<file path="config.mk">
export PLATFORM = asap7
export DESIGN_NAME = uart_loader
export DESIGN_NICKNAME = d
export VERILOG_FILES = /design/src/rtl/uart_loader.sv
export SDC_FILE = /design/constraint.sdc
export NUM_CORES = 1
export LEC_CHECK = 0
export BUFFER_PORTS_ARGS = -buffer_cell BUFx3_ASAP7_75t_R
export CORE_MARGIN = 1
export CORE_UTILIZATION = 55
export CORNER = TC
export CTS_BUF_LIST = BUFx8_ASAP7_75t_R
export CTS_CLUSTER_DIAMETER = 10
export CTS_CLUSTER_SIZE = 12
export DETAILED_ROUTE_END_ITERATION = 6
export GPL_ROUTABILITY_DRIVEN = 0
export PLACE_DENSITY = 0.86
export SLEW_MARGIN = 10
export SYNTH_ARGS = -nofsm -noshare
export SYNTH_HDL_FRONTEND = slang
export SYNTH_SLANG_ARGS = --single-unit
</file>
<file path="constraint.sdc">
# times in ps, capacitances in fF
create_clock -name clk -period 405 [get_ports clk]
set_input_delay 20.25 -clock clk [delete_from_list [all_inputs] [get_ports clk]]
set_output_delay 20.25 -clock clk [all_outputs]
set_load 0.5 [all_outputs]
</file>
<file path="src/rtl/uart_loader.sv">
// UART boot loader: receives a length-prefixed 8N1 image and writes it word by word to program memory.
// Optional trailing XOR checksum byte is enabled by defining UART_LOADER_CHECKSUM_EN.
module uart_loader #(
  parameter int          CLK_FREQ  = 100000000,
  parameter int          BAUD      = 115200,
  parameter logic [31:0] BASE_ADDR = 32'h0000_0000,
  parameter int          MAX_WORDS = 256
) (
  input  logic        clk,
  input  logic        rst,
  input  logic        rxd,
  output logic        we,
  output logic [31:0] addr,
  output logic [31:0] wd,
  output logic        busy,
  output logic        done,
  output logic        err
);

  localparam int          CLKS_PER_BIT = CLK_FREQ / BAUD;
  localparam int          HALF_BIT     = (CLKS_PER_BIT / 2 > 0) ? CLKS_PER_BIT / 2 : 1;
  localparam int          CNT_W        = (CLKS_PER_BIT > 1) ? $clog2(CLKS_PER_BIT) : 1;
  localparam logic [CNT_W-1:0] BIT_LAST  = CNT_W'(CLKS_PER_BIT - 1);
  localparam logic [CNT_W-1:0] HALF_LAST = CNT_W'(HALF_BIT - 1);
  localparam logic [31:0] MAX_WORDS_32 = 32'(MAX_WORDS);

  typedef enum logic [1:0] {RX_IDLE, RX_START, RX_DATA, RX_STOP} rx_state_t;

  typedef enum logic [2:0] {
    M_LEN,
    M_DATA,
`ifdef UART_LOADER_CHECKSUM_EN
    M_SUM,
`endif
    M_DONE,
    M_ERR
  } m_state_t;

  logic             rxd_meta_r, rxd_sync_r, rxd_prev_r;
  rx_state_t        rx_state_r, rx_state_s;
  logic [CNT_W-1:0] rx_cnt_r, rx_cnt_s;
  logic [2:0]       rx_bit_r, rx_bit_s;
  logic [7:0]       rx_shift_r, rx_shift_s;
  logic             byte_valid_r, byte_valid_s;
  logic             frame_err_r, frame_err_s;

  m_state_t         m_state_r, m_state_s;
  logic [1:0]       byte_cnt_r, byte_cnt_s;
  logic [31:0]      len_r, len_s;
  logic [31:0]      word_r, word_s;
  logic [31:0]      index_r, index_s;
  logic [7:0]       csum_r, csum_s;
  logic             we_r, we_s;
  logic [31:0]      addr_r, addr_s;
  logic [31:0]      wd_r, wd_s;
  logic             busy_r, busy_s;
  logic             done_r, done_s;
  logic             err_r, err_s;

  // Two-flop synchroniser plus one delayed copy for falling-edge detection.
  always_ff @(posedge clk) begin
    if (rst) begin
      rxd_meta_r <= 1'b1;
      rxd_sync_r <= 1'b1;
      rxd_prev_r <= 1'b1;
    end else begin
      rxd_meta_r <= rxd;
      rxd_sync_r <= rxd_meta_r;
      rxd_prev_r <= rxd_sync_r;
    end
  end

  // Receiver next-state: start bit checked at half a bit, then full-bit spaced samples.
  always_comb begin
    rx_state_s   = rx_state_r;
    rx_cnt_s     = rx_cnt_r + {{(CNT_W-1){1'b0}}, 1'b1};
    rx_bit_s     = rx_bit_r;
    rx_shift_s   = rx_shift_r;
    byte_valid_s = 1'b0;
    frame_err_s  = 1'b0;
    case (rx_state_r)
      RX_IDLE: begin
        rx_cnt_s = {CNT_W{1'b0}};
        if (rxd_prev_r && !rxd_sync_r) begin
          rx_state_s = RX_START;
        end else begin
          rx_state_s = RX_IDLE;
        end
      end
      RX_START: begin
        if (rx_cnt_r == HALF_LAST) begin
          rx_cnt_s = {CNT_W{1'b0}};
          rx_bit_s = 3'd0;
          if (rxd_sync_r) begin
            rx_state_s = RX_IDLE;
          end else begin
            rx_state_s = RX_DATA;
          end
        end else begin
          rx_state_s = RX_START;
        end
      end
      RX_DATA: begin
        if (rx_cnt_r == BIT_LAST) begin
          rx_cnt_s   = {CNT_W{1'b0}};
          rx_shift_s = {rxd_sync_r, rx_shift_r[7:1]};
          rx_bit_s   = rx_bit_r + 3'd1;
          if (rx_bit_r == 3'd7) begin
            rx_state_s = RX_STOP;
          end else begin
            rx_state_s = RX_DATA;
          end
        end else begin
          rx_state_s = RX_DATA;
        end
      end
      RX_STOP: begin
        if (rx_cnt_r == BIT_LAST) begin
          rx_cnt_s   = {CNT_W{1'b0}};
          rx_state_s = RX_IDLE;
          if (rxd_sync_r) begin
            byte_valid_s = 1'b1;
          end else begin
            frame_err_s = 1'b1;
          end
        end else begin
          rx_state_s = RX_STOP;
        end
      end
      default: begin
        rx_state_s = RX_IDLE;
        rx_cnt_s   = {CNT_W{1'b0}};
      end
    endcase
  end

  // Receiver state register.
  always_ff @(posedge clk) begin
    if (rst) begin
      rx_state_r   <= RX_IDLE;
      rx_cnt_r     <= {CNT_W{1'b0}};
      rx_bit_r     <= 3'd0;
      rx_shift_r   <= 8'h00;
      byte_valid_r <= 1'b0;
      frame_err_r  <= 1'b0;
    end else begin
      rx_state_r   <= rx_state_s;
      rx_cnt_r     <= rx_cnt_s;
      rx_bit_r     <= rx_bit_s;
      rx_shift_r   <= rx_shift_s;
      byte_valid_r <= byte_valid_s;
      frame_err_r  <= frame_err_s;
    end
  end

  // Loader next-state; busy is released one cycle after the final write so we never overlaps busy=0.
  always_comb begin
    m_state_s  = m_state_r;
    byte_cnt_s = byte_cnt_r;
    len_s      = len_r;
    word_s     = word_r;
    index_s    = index_r;
    csum_s     = csum_r;
    we_s       = 1'b0;
    addr_s     = addr_r;
    wd_s       = wd_r;
    busy_s     = busy_r;
    done_s     = done_r;
    err_s      = err_r;
    case (m_state_r)
      M_LEN: begin
        if (frame_err_r) begin
          m_state_s = M_ERR;
          err_s     = 1'b1;
        end else if (byte_valid_r) begin
          len_s      = {rx_shift_r, len_r[31:8]};
          byte_cnt_s = byte_cnt_r + 2'd1;
          if (byte_cnt_r == 2'd3) begin
            index_s = 32'd0;
            csum_s  = 8'h00;
            if (len_s == 32'd0) begin
`ifdef UART_LOADER_CHECKSUM_EN
              m_state_s = M_SUM;
`else
              m_state_s = M_DONE;
              busy_s    = 1'b0;
              done_s    = 1'b1;
`endif
            end else if (len_s > MAX_WORDS_32) begin
              m_state_s = M_ERR;
              err_s     = 1'b1;
            end else begin
              m_state_s = M_DATA;
            end
          end else begin
            m_state_s = M_LEN;
          end
        end else begin
          m_state_s = M_LEN;
        end
      end
      M_DATA: begin
        if (frame_err_r) begin
          m_state_s = M_ERR;
          err_s     = 1'b1;
        end else if (byte_valid_r) begin
          word_s     = {rx_shift_r, word_r[31:8]};
          csum_s     = csum_r ^ rx_shift_r;
          byte_cnt_s = byte_cnt_r + 2'd1;
          if (byte_cnt_r == 2'd3) begin
            we_s    = 1'b1;
            addr_s  = BASE_ADDR + (index_r << 2);
            wd_s    = word_s;
            index_s = index_r + 32'd1;
            if (index_r == len_r - 32'd1) begin
`ifdef UART_LOADER_CHECKSUM_EN
              m_state_s = M_SUM;
`else
              m_state_s = M_DONE;
`endif
            end else begin
              m_state_s = M_DATA;
            end
          end else begin
            m_state_s = M_DATA;
          end
        end else begin
          m_state_s = M_DATA;
        end
      end
`ifdef UART_LOADER_CHECKSUM_EN
      M_SUM: begin
        if (frame_err_r) begin
          m_state_s = M_ERR;
          err_s     = 1'b1;
        end else if (byte_valid_r) begin
          if (rx_shift_r == csum_r) begin
            m_state_s = M_DONE;
            busy_s    = 1'b0;
            done_s    = 1'b1;
          end else begin
            m_state_s = M_ERR;
            err_s     = 1'b1;
          end
        end else begin
          m_state_s = M_SUM;
        end
      end
`endif
      M_DONE: begin
        busy_s = 1'b0;
        done_s = 1'b1;
      end
      M_ERR: begin
        busy_s = 1'b1;
        done_s = 1'b0;
        err_s  = 1'b1;
      end
      default: begin
        m_state_s = M_ERR;
        busy_s    = 1'b1;
        err_s     = 1'b1;
      end
    endcase
  end

  // Loader state and registered bus outputs.
  always_ff @(posedge clk) begin
    if (rst) begin
      m_state_r  <= M_LEN;
      byte_cnt_r <= 2'd0;
      len_r      <= 32'd0;
      word_r     <= 32'd0;
      index_r    <= 32'd0;
      csum_r     <= 8'h00;
      we_r       <= 1'b0;
      addr_r     <= BASE_ADDR;
      wd_r       <= 32'd0;
      busy_r     <= 1'b1;
      done_r     <= 1'b0;
      err_r      <= 1'b0;
    end else begin
      m_state_r  <= m_state_s;
      byte_cnt_r <= byte_cnt_s;
      len_r      <= len_s;
      word_r     <= word_s;
      index_r    <= index_s;
      csum_r     <= csum_s;
      we_r       <= we_s;
      addr_r     <= addr_s;
      wd_r       <= wd_s;
      busy_r     <= busy_s;
      done_r     <= done_s;
      err_r      <= err_s;
    end
  end

  assign we   = we_r;
  assign addr = addr_r;
  assign wd   = wd_r;
  assign busy = busy_r;
  assign done = done_r;
  assign err  = err_r;

endmodule

</file>
==> flow_results.xml, run 1 <==
<?xml version="1.0" encoding="UTF-8"?>
<metrics>
  <group name="clock_tree">
    <metric name="clkLatencyLatePin" unit="ps">68</metric>
    <metric name="numClockSinks" unit="">186</metric>
    <metric name="clockRootBuffer" unit="">BUFx8_ASAP7_75t_R</metric>
    <metric name="clock_path_buffers" unit="">2</metric>
    <metric name="clock_tree_from_tritoncts" unit="">done</metric>
    <metric name="cts.repair.resized" unit="">0</metric>
    <metric name="cts_buffers" unit="">17</metric>
    <metric name="clkSlewWorstSetupHoldPaths" unit="ps">23</metric>
    <metric name="ctsHtreeMaxLevel" unit="">4</metric>
  </group>
  <group name="global_route">
    <metric name="grt_use_m2" unit="">0.232</metric>
    <metric name="grt_start_max_net_pins" unit="">64</metric>
    <metric name="grt_util_all_layers" unit="">0.0964</metric>
    <metric name="groute.layer.m4.usage" unit="">0.0219</metric>
    <metric name="grt.overflow.total" unit="">0</metric>
    <metric name="vias_in_the_first_global_route" unit="">8176</metric>
    <metric name="grt_pass1_wl" unit="mm">3.92</metric>
    <metric name="groute.layer.m3.usage" unit="">0.195</metric>
    <metric name="busiest_layer" unit="">M2</metric>
  </group>
  <group name="critical_path">
    <metric name="cp.required" unit="ps">459</metric>
    <metric name="worstSetupPathType" unit="">reg2reg</metric>
    <metric name="worstSetupStartpointType" unit="">flop</metric>
    <metric name="crit_arrival" unit="ps">452</metric>
    <metric name="setup.worst_path.end_class" unit="">flop</metric>
    <metric name="regToRegSetupSlack" unit="ps">7</metric>
    <metric name="cp_num_buf_inv" unit="">0</metric>
    <metric name="critical_path.reg2reg.startpoint" unit="">index_r[20]$_SDFFE_PP0P_</metric>
    <metric name="worst_path_largest_cell_delay" unit="ps">63</metric>
    <metric name="critical_path_maximum_fanout" unit="">5</metric>
    <metric name="max_stage_delay_cell_worst_path" unit="">OR5x1_ASAP7_75t_R</metric>
    <metric name="startpoint" unit="">index_r[20]$_SDFFE_PP0P_</metric>
    <metric name="dominant_delay_contributor_by_cell_family_on_the_critical_path" unit="">simple AND/OR/NAND/NOR gates</metric>
    <metric name="cp_cell_sequence" unit="">OR5x1, OR4x1, OR5x1, OR5x1, OR5x1, XOR2x2, AND2x2</metric>
    <metric name="timing.critical_path.mode_cell" unit="">OR5x1_ASAP7_75t_R</metric>
  </group>
  <group name="sta">
    <metric name="final.setup_skew" unit="ps">7.15</metric>
    <metric name="fin_crit" unit="ps">398</metric>
    <metric name="max_freq" unit="MHz">2510</metric>
    <metric name="fin_crit_sh" unit="">0.983</metric>
    <metric name="timing.final.hold_violations" unit="">0</metric>
    <metric name="setup_viol" unit="">0</metric>
    <metric name="worstMarginPinSlew" unit="ps">152</metric>
    <metric name="unrepaired_setup_endpoints_after_global_routing" unit="">no</metric>
    <metric name="timing_max_transition_violations_final" unit="">0</metric>
    <metric name="fin_setup_tns" unit="ps">0</metric>
    <metric name="slew-limit-headroom" unit="">0.525</metric>
  </group>
  <group name="floorplan">
    <metric name="io-pin-count" unit="">71</metric>
    <metric name="std_cell_rows" unit="">57</metric>
    <metric name="initial_utilization" unit="">0.558</metric>
    <metric name="die_height" unit="um">17.6</metric>
    <metric name="core_area" unit="um2">239</metric>
    <metric name="fp.dieW" unit="um">17.6</metric>
    <metric name="floorplan.die_area" unit="um2">308</metric>
  </group>
  <group name="synth">
    <metric name="syn-instance-count" unit="">1024</metric>
    <metric name="syn_avg_cell_area" unit="um2">0.130</metric>
    <metric name="synth_cell_types" unit="">32</metric>
    <metric name="synth.cell_area" unit="um2">133</metric>
    <metric name="yosysSeqAreaShare" unit="">0.407</metric>
    <metric name="asyncSetResetFlopFracSynth" unit="">0</metric>
    <metric name="synth_top_area_cell" unit="">DFFHQNx1_ASAP7_75t_R</metric>
    <metric name="synth_top_area_share" unit="">0.407</metric>
    <metric name="synth-warning-count" unit="">1</metric>
    <metric name="synth.area.top_cells" unit="">DFFHQNx1_ASAP7_75t_R, OA211x2_ASAP7_75t_R, NAND2x1_ASAP7_75t_R</metric>
    <metric name="synthFlopType" unit="">DFFHQNx1_ASAP7_75t_R</metric>
    <metric name="synth.ff_latch_count" unit="">186</metric>
  </group>
  <group name="cells_and_area">
    <metric name="antenna_cells_inserted" unit="">0</metric>
    <metric name="area_delta_synth_final" unit="%">11.4</metric>
    <metric name="proportion_of_layout_cells_with_a_drive_suffix_above_1" unit="">0.361</metric>
    <metric name="final_net_count" unit="">1100</metric>
    <metric name="layout.cells.most_common_list" unit="">DFFHQNx1_ASAP7_75t_R, NAND2x1_ASAP7_75t_R, INVx1_ASAP7_75t_R</metric>
    <metric name="final_common_cell" unit="">DFFHQNx1_ASAP7_75t_R</metric>
    <metric name="fillerInstances" unit="">1137</metric>
  </group>
  <group name="pwr">
    <metric name="p_total" unit="W">0.000971</metric>
    <metric name="p_sw_frac" unit="">0.258</metric>
    <metric name="power_density" unit="nW/um2">6550</metric>
    <metric name="p_comb_frac" unit="">0.014</metric>
    <metric name="switchingPower" unit="W">0.000250</metric>
    <metric name="total_leakage_power" unit="nW">164</metric>
    <metric name="cell_internal_pwr" unit="W">0.000720</metric>
    <metric name="vdd.ir_drop.worst" unit="uV">2770</metric>
    <metric name="power_frac_seq" unit="">0.558</metric>
    <metric name="pwr-share-clk" unit="">0.427</metric>
  </group>
  <group name="outcome">
    <metric name="outcome" unit="">completed</metric>
  </group>
  <group name="detailed_routing">
    <metric name="detail_route.iter0.violations" unit="">355</metric>
    <metric name="drt_first_pass_iters" unit="">4</metric>
    <metric name="drt_drc_violations_left" unit="">0</metric>
    <metric name="detail_route.wirelength" unit="mm">2.40</metric>
    <metric name="final_routed_wire_length_divided_by_cell_count" unit="um">1.96</metric>
    <metric name="drt-vias-per-instance" unit="">7.49</metric>
    <metric name="antenna_violating_nets_post_route" unit="">0</metric>
    <metric name="num_vias" unit="">9163</metric>
  </group>
  <group name="job">
    <metric name="drv.max_cap_violation_count" unit="">0</metric>
  </group>
  <group name="min_path">
    <metric name="worstHoldPathType" unit="">in2reg</metric>
    <metric name="holdCritStartpoint" unit="">rxd</metric>
  </group>
  <group name="placement">
    <metric name="place.detailed.hpwl" unit="mm">1.76</metric>
    <metric name="io_buffers" unit="">68</metric>
  </group>
</metrics>
-- final timing paths --
| check | cells past startpoint | to |
|---|---|---|
| min reg2reg | 1 | rxd_sync_r$_SDFF_PP1_ |
| max | 7 | index_r[31]$_SDFFE_PP0P_ |
| max reg2reg | 7 | index_r[31]$_SDFFE_PP0P_ |
| min | 4 | rxd_meta_r$_SDFF_PP1_ |
-- Yosys cell counts, types with 14 or more instances --
| master | count |
|---|---|
| AND2x2_ASAP7_75t_R | 33 |
| AND3x1_ASAP7_75t_R | 53 |
| AND4x1_ASAP7_75t_R | 20 |
| AND5x1_ASAP7_75t_R | 15 |
| AO21x1_ASAP7_75t_R | 25 |
| AOI21x1_ASAP7_75t_R | 28 |
| BUFx2_ASAP7_75t_R | 68 |
| DFFHQNx1_ASAP7_75t_R | 186 |
| INVx1_ASAP7_75t_R | 127 |
| NAND2x1_ASAP7_75t_R | 138 |
| NOR2x1_ASAP7_75t_R | 17 |
| OA211x2_ASAP7_75t_R | 116 |
| OR2x2_ASAP7_75t_R | 21 |
| OR3x1_ASAP7_75t_R | 39 |
| OR4x1_ASAP7_75t_R | 24 |
| OR5x1_ASAP7_75t_R | 14 |
| XNOR2x2_ASAP7_75t_R | 42 |
| XOR2x2_ASAP7_75t_R | 16 |
-- state kept, by name, summed over array words and instances, names as in the netlist, 3 cells and up --
name        flops
index_r        32
len_r          32
wd             32
addr           30
word_r         24
rx_cnt_r       10
rx_shift_r      8
rx_bit_r        3
-- power groups by stage --
stage / Sequential [W] / Clock [W] / Combinational [W]
6_report: 0.000542 / 0.000415 / 0.0000141
5_1_grt: 0.000541 / 0.000433 / 0.0000149
4_1_cts: 0.000542 / 0.000418 / 0.0000140
3_5_place_dp: 0.000565 / 0 / 0.0000135
3_3_place_gp: 0.000565 / 0 / 0.0000135
2_1_floorplan: 0.000565 / 0 / 0.0000135
-- per-stage QoR --
step / std cells / hold slack [ps] / utilization / cell area, um2 / setup slack [ps]
global route: 1224 / 2.20 / 0.621 / 148 / 0.748
finish: 1224 / 5.48 / 0.621 / 148 / 6.87
floorplan: 1025 / 30.4 / - / 133 / 0.991
detailed placement: 1188 / 46.2 / 0.595 / 142 / 6.96
CTS: 1223 / 5.87 / 0.621 / 148 / 7.31
global placement: 1188 / 46.2 / 0.595 / 142 / 12.7
-- what timing repair did --
item                                    4_1_cts  5_1_grt
setup buffers                                 0        1
hold buffers                                  3        0
endpoints found under the hold margin         8        0
endpoints found under the setup margin        0        1
-- cells by family after synthesis --
| family | Yosys count | share of synthesized area |
|---|---|---|
| XOR/XNOR | 58 | 0.0699 |
| AND/OR/NAND/NOR | 379 | 0.263 |
| buffers and inverters | 198 | 0.0816 |
| AO/OA/AOI/OAI | 202 | 0.178 |
| flip-flops | 186 | 0.407 |
| other | 1 | 0.000329 |
-- routing by layer --
layer  up-vias  wire [um]
M4          60        230
M1        3634          -
M3         568       1200
M6           0          0
M2        4901        923
M7           -          0
M5           0         47
-- tightest hold or removal path: cells and delay by family --
family | cells | cell delay (ps)
and+or+nand+nor | 1 | 21
buffers and inverters | 3 | 48
-- area by class of cell --
cell class,count,area [um2],area share
Tie cell,2,0.0875,0.000590
Timing Repair Buffer,124,10.9,0.0737
Tap cell,114,3.32,0.0224
Multi-Input combinational cell,639,68.0,0.459
Inverter,127,5.57,0.0376
Clock buffer,17,2.97,0.0201
Clock inverter,15,3.15,0.0212
Sequential cell,186,54.2,0.366
Note: power is estimated with default switching activity, not from simulation.
==> inputs of run 2 (changes only) <==
PLACE_DENSITY = 0.84   (was 0.86)
REMOVE_ABC_BUFFERS = 1   (was default)
clock period = 485 ps   (was 405 ps; I/O delays follow)
==> run 2 against run 1 <==
Against the previous run:
- utilization down 1.5 points
- largest power group unchanged
- total power down 16%
- maximum frequency down 9.4%
- non-clock buffer count down 44
- clock power down 16%
- routed wire length down 1.6%
- sequential share of layout area up 0.93 points
- via count down 1.8%
- worst hold slack better by 3.9 ps
- die area unchanged
==> flow_results.xml, run 2 (same netlist as run 1, synthesis figures left out) <==
<?xml version="1.0" encoding="UTF-8"?>
<metrics>
  <group name="cells_and_area">
    <metric name="final_common_cell" unit="">DFFHQNx1_ASAP7_75t_R</metric>
    <metric name="sequential_cell_area" unit="um2">54.2</metric>
    <metric name="final_net_count" unit="">1056</metric>
    <metric name="area_delta_synth_final" unit="%">8.60</metric>
    <metric name="multi_input_comb_area" unit="um2">68.0</metric>
    <metric name="layout.cells.most_common_list" unit="">DFFHQNx1_ASAP7_75t_R, NAND2x1_ASAP7_75t_R, INVx1_ASAP7_75t_R</metric>
    <metric name="layout.core_utilization" unit="">0.606</metric>
    <metric name="antenna_cells_inserted" unit="">0</metric>
    <metric name="finalInstanceArea" unit="um2">145</metric>
    <metric name="proportion_of_layout_cells_with_a_drive_suffix_above_1" unit="">0.335</metric>
    <metric name="fillerInstances" unit="">1136</metric>
  </group>
  <group name="detailed_routing">
    <metric name="num_vias" unit="">9001</metric>
    <metric name="detail_route.wirelength" unit="mm">2.36</metric>
    <metric name="final_routed_wire_length_divided_by_cell_count" unit="um">2.00</metric>
    <metric name="antenna_violating_nets_post_route" unit="">0</metric>
    <metric name="drt-vias-per-instance" unit="">7.63</metric>
    <metric name="drt_drc_violations_left" unit="">0</metric>
    <metric name="drt_first_pass_iters" unit="">6</metric>
    <metric name="detail_route.iter0.violations" unit="">340</metric>
  </group>
  <group name="critical_path">
    <metric name="cp_cell_sequence" unit="">AND4x1, AND2x2, AND5x1, XNOR2x2, OR5x1, OR5x1, AOI211x1</metric>
    <metric name="critical_path.reg2reg.startpoint" unit="">len_r[1]$_SDFFE_PP0P_</metric>
    <metric name="regToRegSetupSlack" unit="ps">45</metric>
    <metric name="worst_r2r_path_depth" unit="">7</metric>
    <metric name="crit_arrival" unit="ps">488</metric>
    <metric name="worstSetupPathType" unit="">reg2reg</metric>
    <metric name="cp.required" unit="ps">534</metric>
    <metric name="worstSetupStartpointType" unit="">flop</metric>
    <metric name="worst_path_largest_cell_delay" unit="ps">81</metric>
    <metric name="critical_path_maximum_fanout" unit="">22</metric>
    <metric name="setup.worst_path.end_class" unit="">flop</metric>
    <metric name="max_stage_delay_cell_worst_path" unit="">AND4x1_ASAP7_75t_R</metric>
    <metric name="worst_r2r_endpoint" unit="">m_state_r[1]$_SDFFE_PP0N_</metric>
    <metric name="timing.critical_path.mode_cell" unit="">OR5x1_ASAP7_75t_R</metric>
  </group>
  <group name="sta">
    <metric name="worstMarginPinSlew" unit="ps">244</metric>
    <metric name="fin_crit" unit="ps">440</metric>
    <metric name="unrepaired_setup_endpoints_after_global_routing" unit="">no</metric>
    <metric name="final.setup_skew" unit="ps">6.14</metric>
    <metric name="fin_setup_tns" unit="ps">0</metric>
    <metric name="fin_crit_sh" unit="">0.906</metric>
    <metric name="slew-limit-headroom" unit="">0.237</metric>
    <metric name="setup_viol" unit="">0</metric>
    <metric name="setup_ws" unit="ps">45.4</metric>
    <metric name="timing.final.hold_violations" unit="">0</metric>
    <metric name="timing_max_transition_violations_final" unit="">0</metric>
    <metric name="max_freq" unit="MHz">2270</metric>
  </group>
  <group name="global_route">
    <metric name="grt_util_all_layers" unit="">0.0926</metric>
    <metric name="grt.overflow.total" unit="">0</metric>
    <metric name="grt_pass1_wl" unit="mm">3.80</metric>
    <metric name="vias_in_the_first_global_route" unit="">7937</metric>
    <metric name="grt_start_max_net_pins" unit="">110</metric>
  </group>
  <group name="floorplan">
    <metric name="initial_utilization" unit="">0.558</metric>
    <metric name="core_area" unit="um2">239</metric>
    <metric name="std_cell_rows" unit="">57</metric>
    <metric name="io-pin-count" unit="">71</metric>
    <metric name="fp.dieW" unit="um">17.6</metric>
    <metric name="floorplan.die_area" unit="um2">308</metric>
    <metric name="die_height" unit="um">17.6</metric>
  </group>
  <group name="min_path">
    <metric name="holdCritStartpoint" unit="">rxd</metric>
    <metric name="whs_endpoint" unit="">rxd_meta_r$_SDFF_PP1_</metric>
    <metric name="hold_path_depth" unit="">4</metric>
    <metric name="worstHoldPathType" unit="">in2reg</metric>
  </group>
  <group name="clock_tree">
    <metric name="numClockSinks" unit="">186</metric>
    <metric name="cts.repair_timing.setup_buffer_count" unit="">0</metric>
    <metric name="cts_buffers" unit="">17</metric>
    <metric name="clkSlewWorstSetupHoldPaths" unit="ps">23</metric>
    <metric name="clock_tree_from_tritoncts" unit="">done</metric>
    <metric name="clock_path_buffers" unit="">2</metric>
    <metric name="clockRootBuffer" unit="">BUFx8_ASAP7_75t_R</metric>
    <metric name="ctsHtreeMaxLevel" unit="">4</metric>
    <metric name="clkLatencyLatePin" unit="ps">68</metric>
  </group>
  <group name="placement">
    <metric name="post_dp_cell_area" unit="um2">138</metric>
    <metric name="io_buffers" unit="">68</metric>
    <metric name="pre_cts_slack" unit="ps">56.8</metric>
    <metric name="place.detailed.hpwl" unit="mm">1.63</metric>
  </group>
  <group name="pwr">
    <metric name="total_leakage_power" unit="nW">156</metric>
    <metric name="vdd.ir_drop.worst" unit="uV">2940</metric>
    <metric name="power_density" unit="nW/um2">5620</metric>
  </group>
  <group name="outcome">
    <metric name="outcome" unit="">completed</metric>
  </group>
  <group name="job">
    <metric name="drv.max_cap_violation_count" unit="">0</metric>
  </group>
</metrics>
[run 2: critical path: cells and delay by family, from the launching register on]
kind | cells | cell delay [ps]
AND/OR/NAND/NOR | 5 | 290
flip-flops | 1 | 70
XOR/XNOR | 1 | 38
AO/OA/AOI/OAI | 1 | 16
[run 2: layout make-up]
| type | count | share of cell area |
|---|---|---|
| clock buffers | 17 | 0.0206 |
| clock inverters | 15 | 0.0218 |
| inverters | 127 | 0.0385 |
| multi-input cells | 639 | 0.470 |
| flip-flops and latches | 186 | 0.375 |
| well taps | 114 | 0.0230 |
| tie cells | 2 | 0.000605 |
| repair buffers | 80 | 0.0501 |
[run 2: how the worst max path moves through the flow]
| stage | cells after the start | slack, ps | startpoint | end |
|---|---|---|---|---|
| global placement | 7 | 63 | index_r[19]$_SDFFE_PP0P_ | index_r[31]$_SDFFE_PP0P_ |
| finish | 7 | 45 | len_r[1]$_SDFFE_PP0P_ | m_state_r[1]$_SDFFE_PP0N_ |
| floorplan | 4 | -223 | m_state_r[1]$_SDFFE_PP0N_ | addr[11]$_SDFFE_PP0P_ |
| global route | 7 | 33 | len_r[1]$_SDFFE_PP0P_ | m_state_r[1]$_SDFFE_PP0N_ |
| detailed placement | 7 | 57 | index_r[19]$_SDFFE_PP0P_ | index_r[31]$_SDFFE_PP0P_ |
| CTS | 7 | 51 | len_r[1]$_SDFFE_PP0P_ | m_state_r[1]$_SDFFE_PP0N_ |
[run 2: stage by stage]
| step | hold slack (ps) | total power, W | cells |
|---|---|---|---|
| after detailed placement | 47.6 | 0.000483 | 1144 |
| after floorplan | 19.0 | 0.000479 | 954 |
| after global placement | 46.2 | 0.000482 | 1144 |
| after global routing | 6.77 | 0.000827 | 1180 |
| final | 9.36 | 0.000812 | 1180 |
| after CTS | 7.76 | 0.000815 | 1179 |
[run 2: per-layer routing]
metal,wire length (um),global-route usage,up-vias,part of all wire
M2,941,0.226,4854,0.40
M5,49,0.0218,2,0.021
M4,219,0.0234,71,0.093
M1,-,-,3546,-
M7,3,0.00112,-,0.0013
M6,0,0,2,0
M3,1140,0.181,526,0.49
[run 2: where the power goes]
| group | switching [W] | internal [W] |
|---|---|---|
| logic | 0.00000826 | 0.00000363 |
| clock network | 0.000201 | 0.000146 |
| registers | 0.000000623 | 0.000452 |
[run 2: what timing repair did]
action,CTS,global route
hold buffers,3,0
endpoints found under the hold margin,3,0
gates resized for setup,0,0
==> inputs of run 3 (changes only) <==
RECOVER_POWER = 25   (was default)
==> run 3 against run 2 <==
Against the previous run:
- clock skew increased by 0.18 ps
- routed wire length rose by 0.21%
- design area shrank 0.63%
- die area unchanged
- critical path depth unchanged
- global-route usage unchanged
- critical endpoint unchanged
- largest cell class unchanged
==> flow_results.xml, run 3 (same netlist as run 1, synthesis figures left out) <==
<?xml version="1.0" encoding="UTF-8"?>
<metrics>
  <group name="clock_tree">
    <metric name="cts.repair_timing.setup_buffer_count" unit="">0</metric>
    <metric name="ctsHtreeMaxLevel" unit="">4</metric>
    <metric name="clock_tree_from_tritoncts" unit="">done</metric>
    <metric name="cts.repair.resized" unit="">0</metric>
    <metric name="clockRootBuffer" unit="">BUFx8_ASAP7_75t_R</metric>
    <metric name="numClockSinks" unit="">186</metric>
    <metric name="clock_path_buffers" unit="">2</metric>
    <metric name="cts_buffers" unit="">17</metric>
    <metric name="clkSlewWorstSetupHoldPaths" unit="ps">23</metric>
    <metric name="clkLatencyLatePin" unit="ps">68</metric>
  </group>
  <group name="detailed_routing">
    <metric name="drt_drc_violations_left" unit="">0</metric>
    <metric name="detail_route.wirelength" unit="mm">2.36</metric>
    <metric name="drt_first_pass_iters" unit="">4</metric>
    <metric name="detail_route.iter0.violations" unit="">303</metric>
    <metric name="antenna_violating_nets_post_route" unit="">0</metric>
    <metric name="num_vias" unit="">9083</metric>
    <metric name="drt-vias-per-instance" unit="">7.70</metric>
    <metric name="final_routed_wire_length_divided_by_cell_count" unit="um">2.00</metric>
  </group>
  <group name="critical_path">
    <metric name="setup.worst_path.end_class" unit="">flop</metric>
    <metric name="critical_path_maximum_fanout" unit="">22</metric>
    <metric name="startpoint" unit="">len_r[1]$_SDFFE_PP0P_</metric>
    <metric name="critical_path.reg2reg.startpoint" unit="">len_r[1]$_SDFFE_PP0P_</metric>
    <metric name="worstSetupPathType" unit="">reg2reg</metric>
    <metric name="cp.required" unit="ps">533</metric>
    <metric name="crit_arrival" unit="ps">487</metric>
    <metric name="worstSetupStartpointType" unit="">flop</metric>
  </group>
  <group name="sta">
    <metric name="fin_crit_sh" unit="">0.907</metric>
    <metric name="setup_ws" unit="ps">45.1</metric>
    <metric name="final.setup_skew" unit="ps">6.31</metric>
    <metric name="timing.final.hold_violations" unit="">0</metric>
    <metric name="slew-limit-headroom" unit="">0.176</metric>
    <metric name="timing_max_transition_violations_final" unit="">0</metric>
    <metric name="unrepaired_setup_endpoints_after_global_routing" unit="">no</metric>
    <metric name="setup_viol" unit="">0</metric>
    <metric name="fin_crit" unit="ps">440</metric>
    <metric name="max_freq" unit="MHz">2270</metric>
    <metric name="worstMarginPinSlew" unit="ps">264</metric>
    <metric name="fin_setup_tns" unit="ps">0</metric>
  </group>
  <group name="job">
    <metric name="drv.max_cap_violation_count" unit="">0</metric>
  </group>
  <group name="floorplan">
    <metric name="die_height" unit="um">17.6</metric>
    <metric name="std_cell_rows" unit="">57</metric>
    <metric name="io-pin-count" unit="">71</metric>
    <metric name="initial_utilization" unit="">0.558</metric>
    <metric name="core_area" unit="um2">239</metric>
    <metric name="fp.dieW" unit="um">17.6</metric>
    <metric name="floorplan.die_area" unit="um2">308</metric>
  </group>
  <group name="pwr">
    <metric name="p_total" unit="W">0.000811</metric>
    <metric name="power_density" unit="nW/um2">5650</metric>
    <metric name="vdd.ir_drop.worst" unit="uV">2930</metric>
    <metric name="total_leakage_power" unit="nW">152</metric>
  </group>
  <group name="global_route">
    <metric name="vias_in_the_first_global_route" unit="">7937</metric>
    <metric name="grt_start_max_net_pins" unit="">110</metric>
    <metric name="grt_util_all_layers" unit="">0.0926</metric>
    <metric name="grt_pass1_wl" unit="mm">3.80</metric>
    <metric name="grt.overflow.total" unit="">0</metric>
  </group>
  <group name="cells_and_area">
    <metric name="antenna_cells_inserted" unit="">0</metric>
    <metric name="proportion_of_layout_cells_with_a_drive_suffix_above_1" unit="">0.334</metric>
    <metric name="layout.cells.most_common_list" unit="">DFFHQNx1_ASAP7_75t_R, NAND2x1_ASAP7_75t_R, INVx1_ASAP7_75t_R</metric>
    <metric name="area_delta_synth_final" unit="%">7.92</metric>
    <metric name="fillerInstances" unit="">1189</metric>
    <metric name="instances_no_fill" unit="">1180</metric>
    <metric name="final_common_cell" unit="">DFFHQNx1_ASAP7_75t_R</metric>
    <metric name="final_net_count" unit="">1056</metric>
  </group>
  <group name="min_path">
    <metric name="holdCritStartpoint" unit="">rxd</metric>
    <metric name="worstHoldPathType" unit="">in2reg</metric>
  </group>
  <group name="placement">
    <metric name="place.detailed.hpwl" unit="mm">1.63</metric>
    <metric name="placed_cells_incl_taps" unit="">1144</metric>
    <metric name="pre_cts_slack" unit="ps">56.8</metric>
    <metric name="io_buffers" unit="">68</metric>
  </group>
  <group name="outcome">
    <metric name="outcome" unit="">completed</metric>
  </group>
</metrics>
-- run 3: cell types whose count changed in the layout (fill, tap and decap cells not counted) --
cell,before,now
BUFx2_ASAP7_75t_R,3,64
BUFx3_ASAP7_75t_R,73,12
INVx1_ASAP7_75t_R,126,127
INVx2_ASAP7_75t_R,1,0
-- run 3: worst max-delay path, cell delays in order (launching register included) --
cell,delay (ps)
DFFHQNx1_ASAP7_75t_R,70
AND4x1_ASAP7_75t_R,81
AND2x2_ASAP7_75t_R,65
AND5x1_ASAP7_75t_R,51
XNOR2x2_ASAP7_75t_R,37
OR5x1_ASAP7_75t_R,45
OR5x1_ASAP7_75t_R,47
AOI211x1_ASAP7_75t_R,16
-- run 3: layer usage --
layer  routed length (um)  global-route usage
M7                      3             0.00112
M6                      0                   0
M5                     52              0.0218
M4                    238              0.0234
M3                   1140               0.181
M2                    931               0.226
-- run 3: repair_timing --
item / CTS / global route
endpoints found under the setup margin: 0 / 0
hold buffers: 3 / 0
endpoints found under the hold margin: 3 / 0
-- run 3: final timing paths --
check | endpoint | depth (start not counted) | slack (ps)
hold reg to reg | rxd_sync_r$_SDFF_PP1_ | 1 | 47
setup reg to reg | m_state_r[1]$_SDFFE_PP0N_ | 7 | 45
hold / removal | rxd_meta_r$_SDFF_PP1_ | 4 | 10
setup / recovery | m_state_r[1]$_SDFFE_PP0N_ | 7 | 45
-- run 3: final cells by class --
cell class | instances | area [um2] | share of cell area
inverter | 127 | 5.55 | 0.0387
timing repair buffer | 80 | 6.36 | 0.0443
clock buffer | 17 | 2.97 | 0.0207
sequential | 186 | 54.2 | 0.378
multi-input combinational | 639 | 68.0 | 0.473
clock inverter | 15 | 3.15 | 0.0219
tap | 114 | 3.32 | 0.0231
tie | 2 | 0.0875 | 0.000609
-- run 3: metrics by stage --
step	utilization	hold slack [ps]	cell area, um2
after floorplan	-	19.0	128
after global placement	0.579	46.2	138
after detailed placement	0.579	47.6	138
after CTS	0.605	7.76	144
after global routing	0.602	6.77	144
final	0.602	9.70	144
-- run 3: power breakdown --
group	switching, W	leakage, nW	internal, W
Sequential	0.000000622	40.6	0.000452
Combinational	0.00000821	104	0.00000363
Clock	0.000201	6.80	0.000146
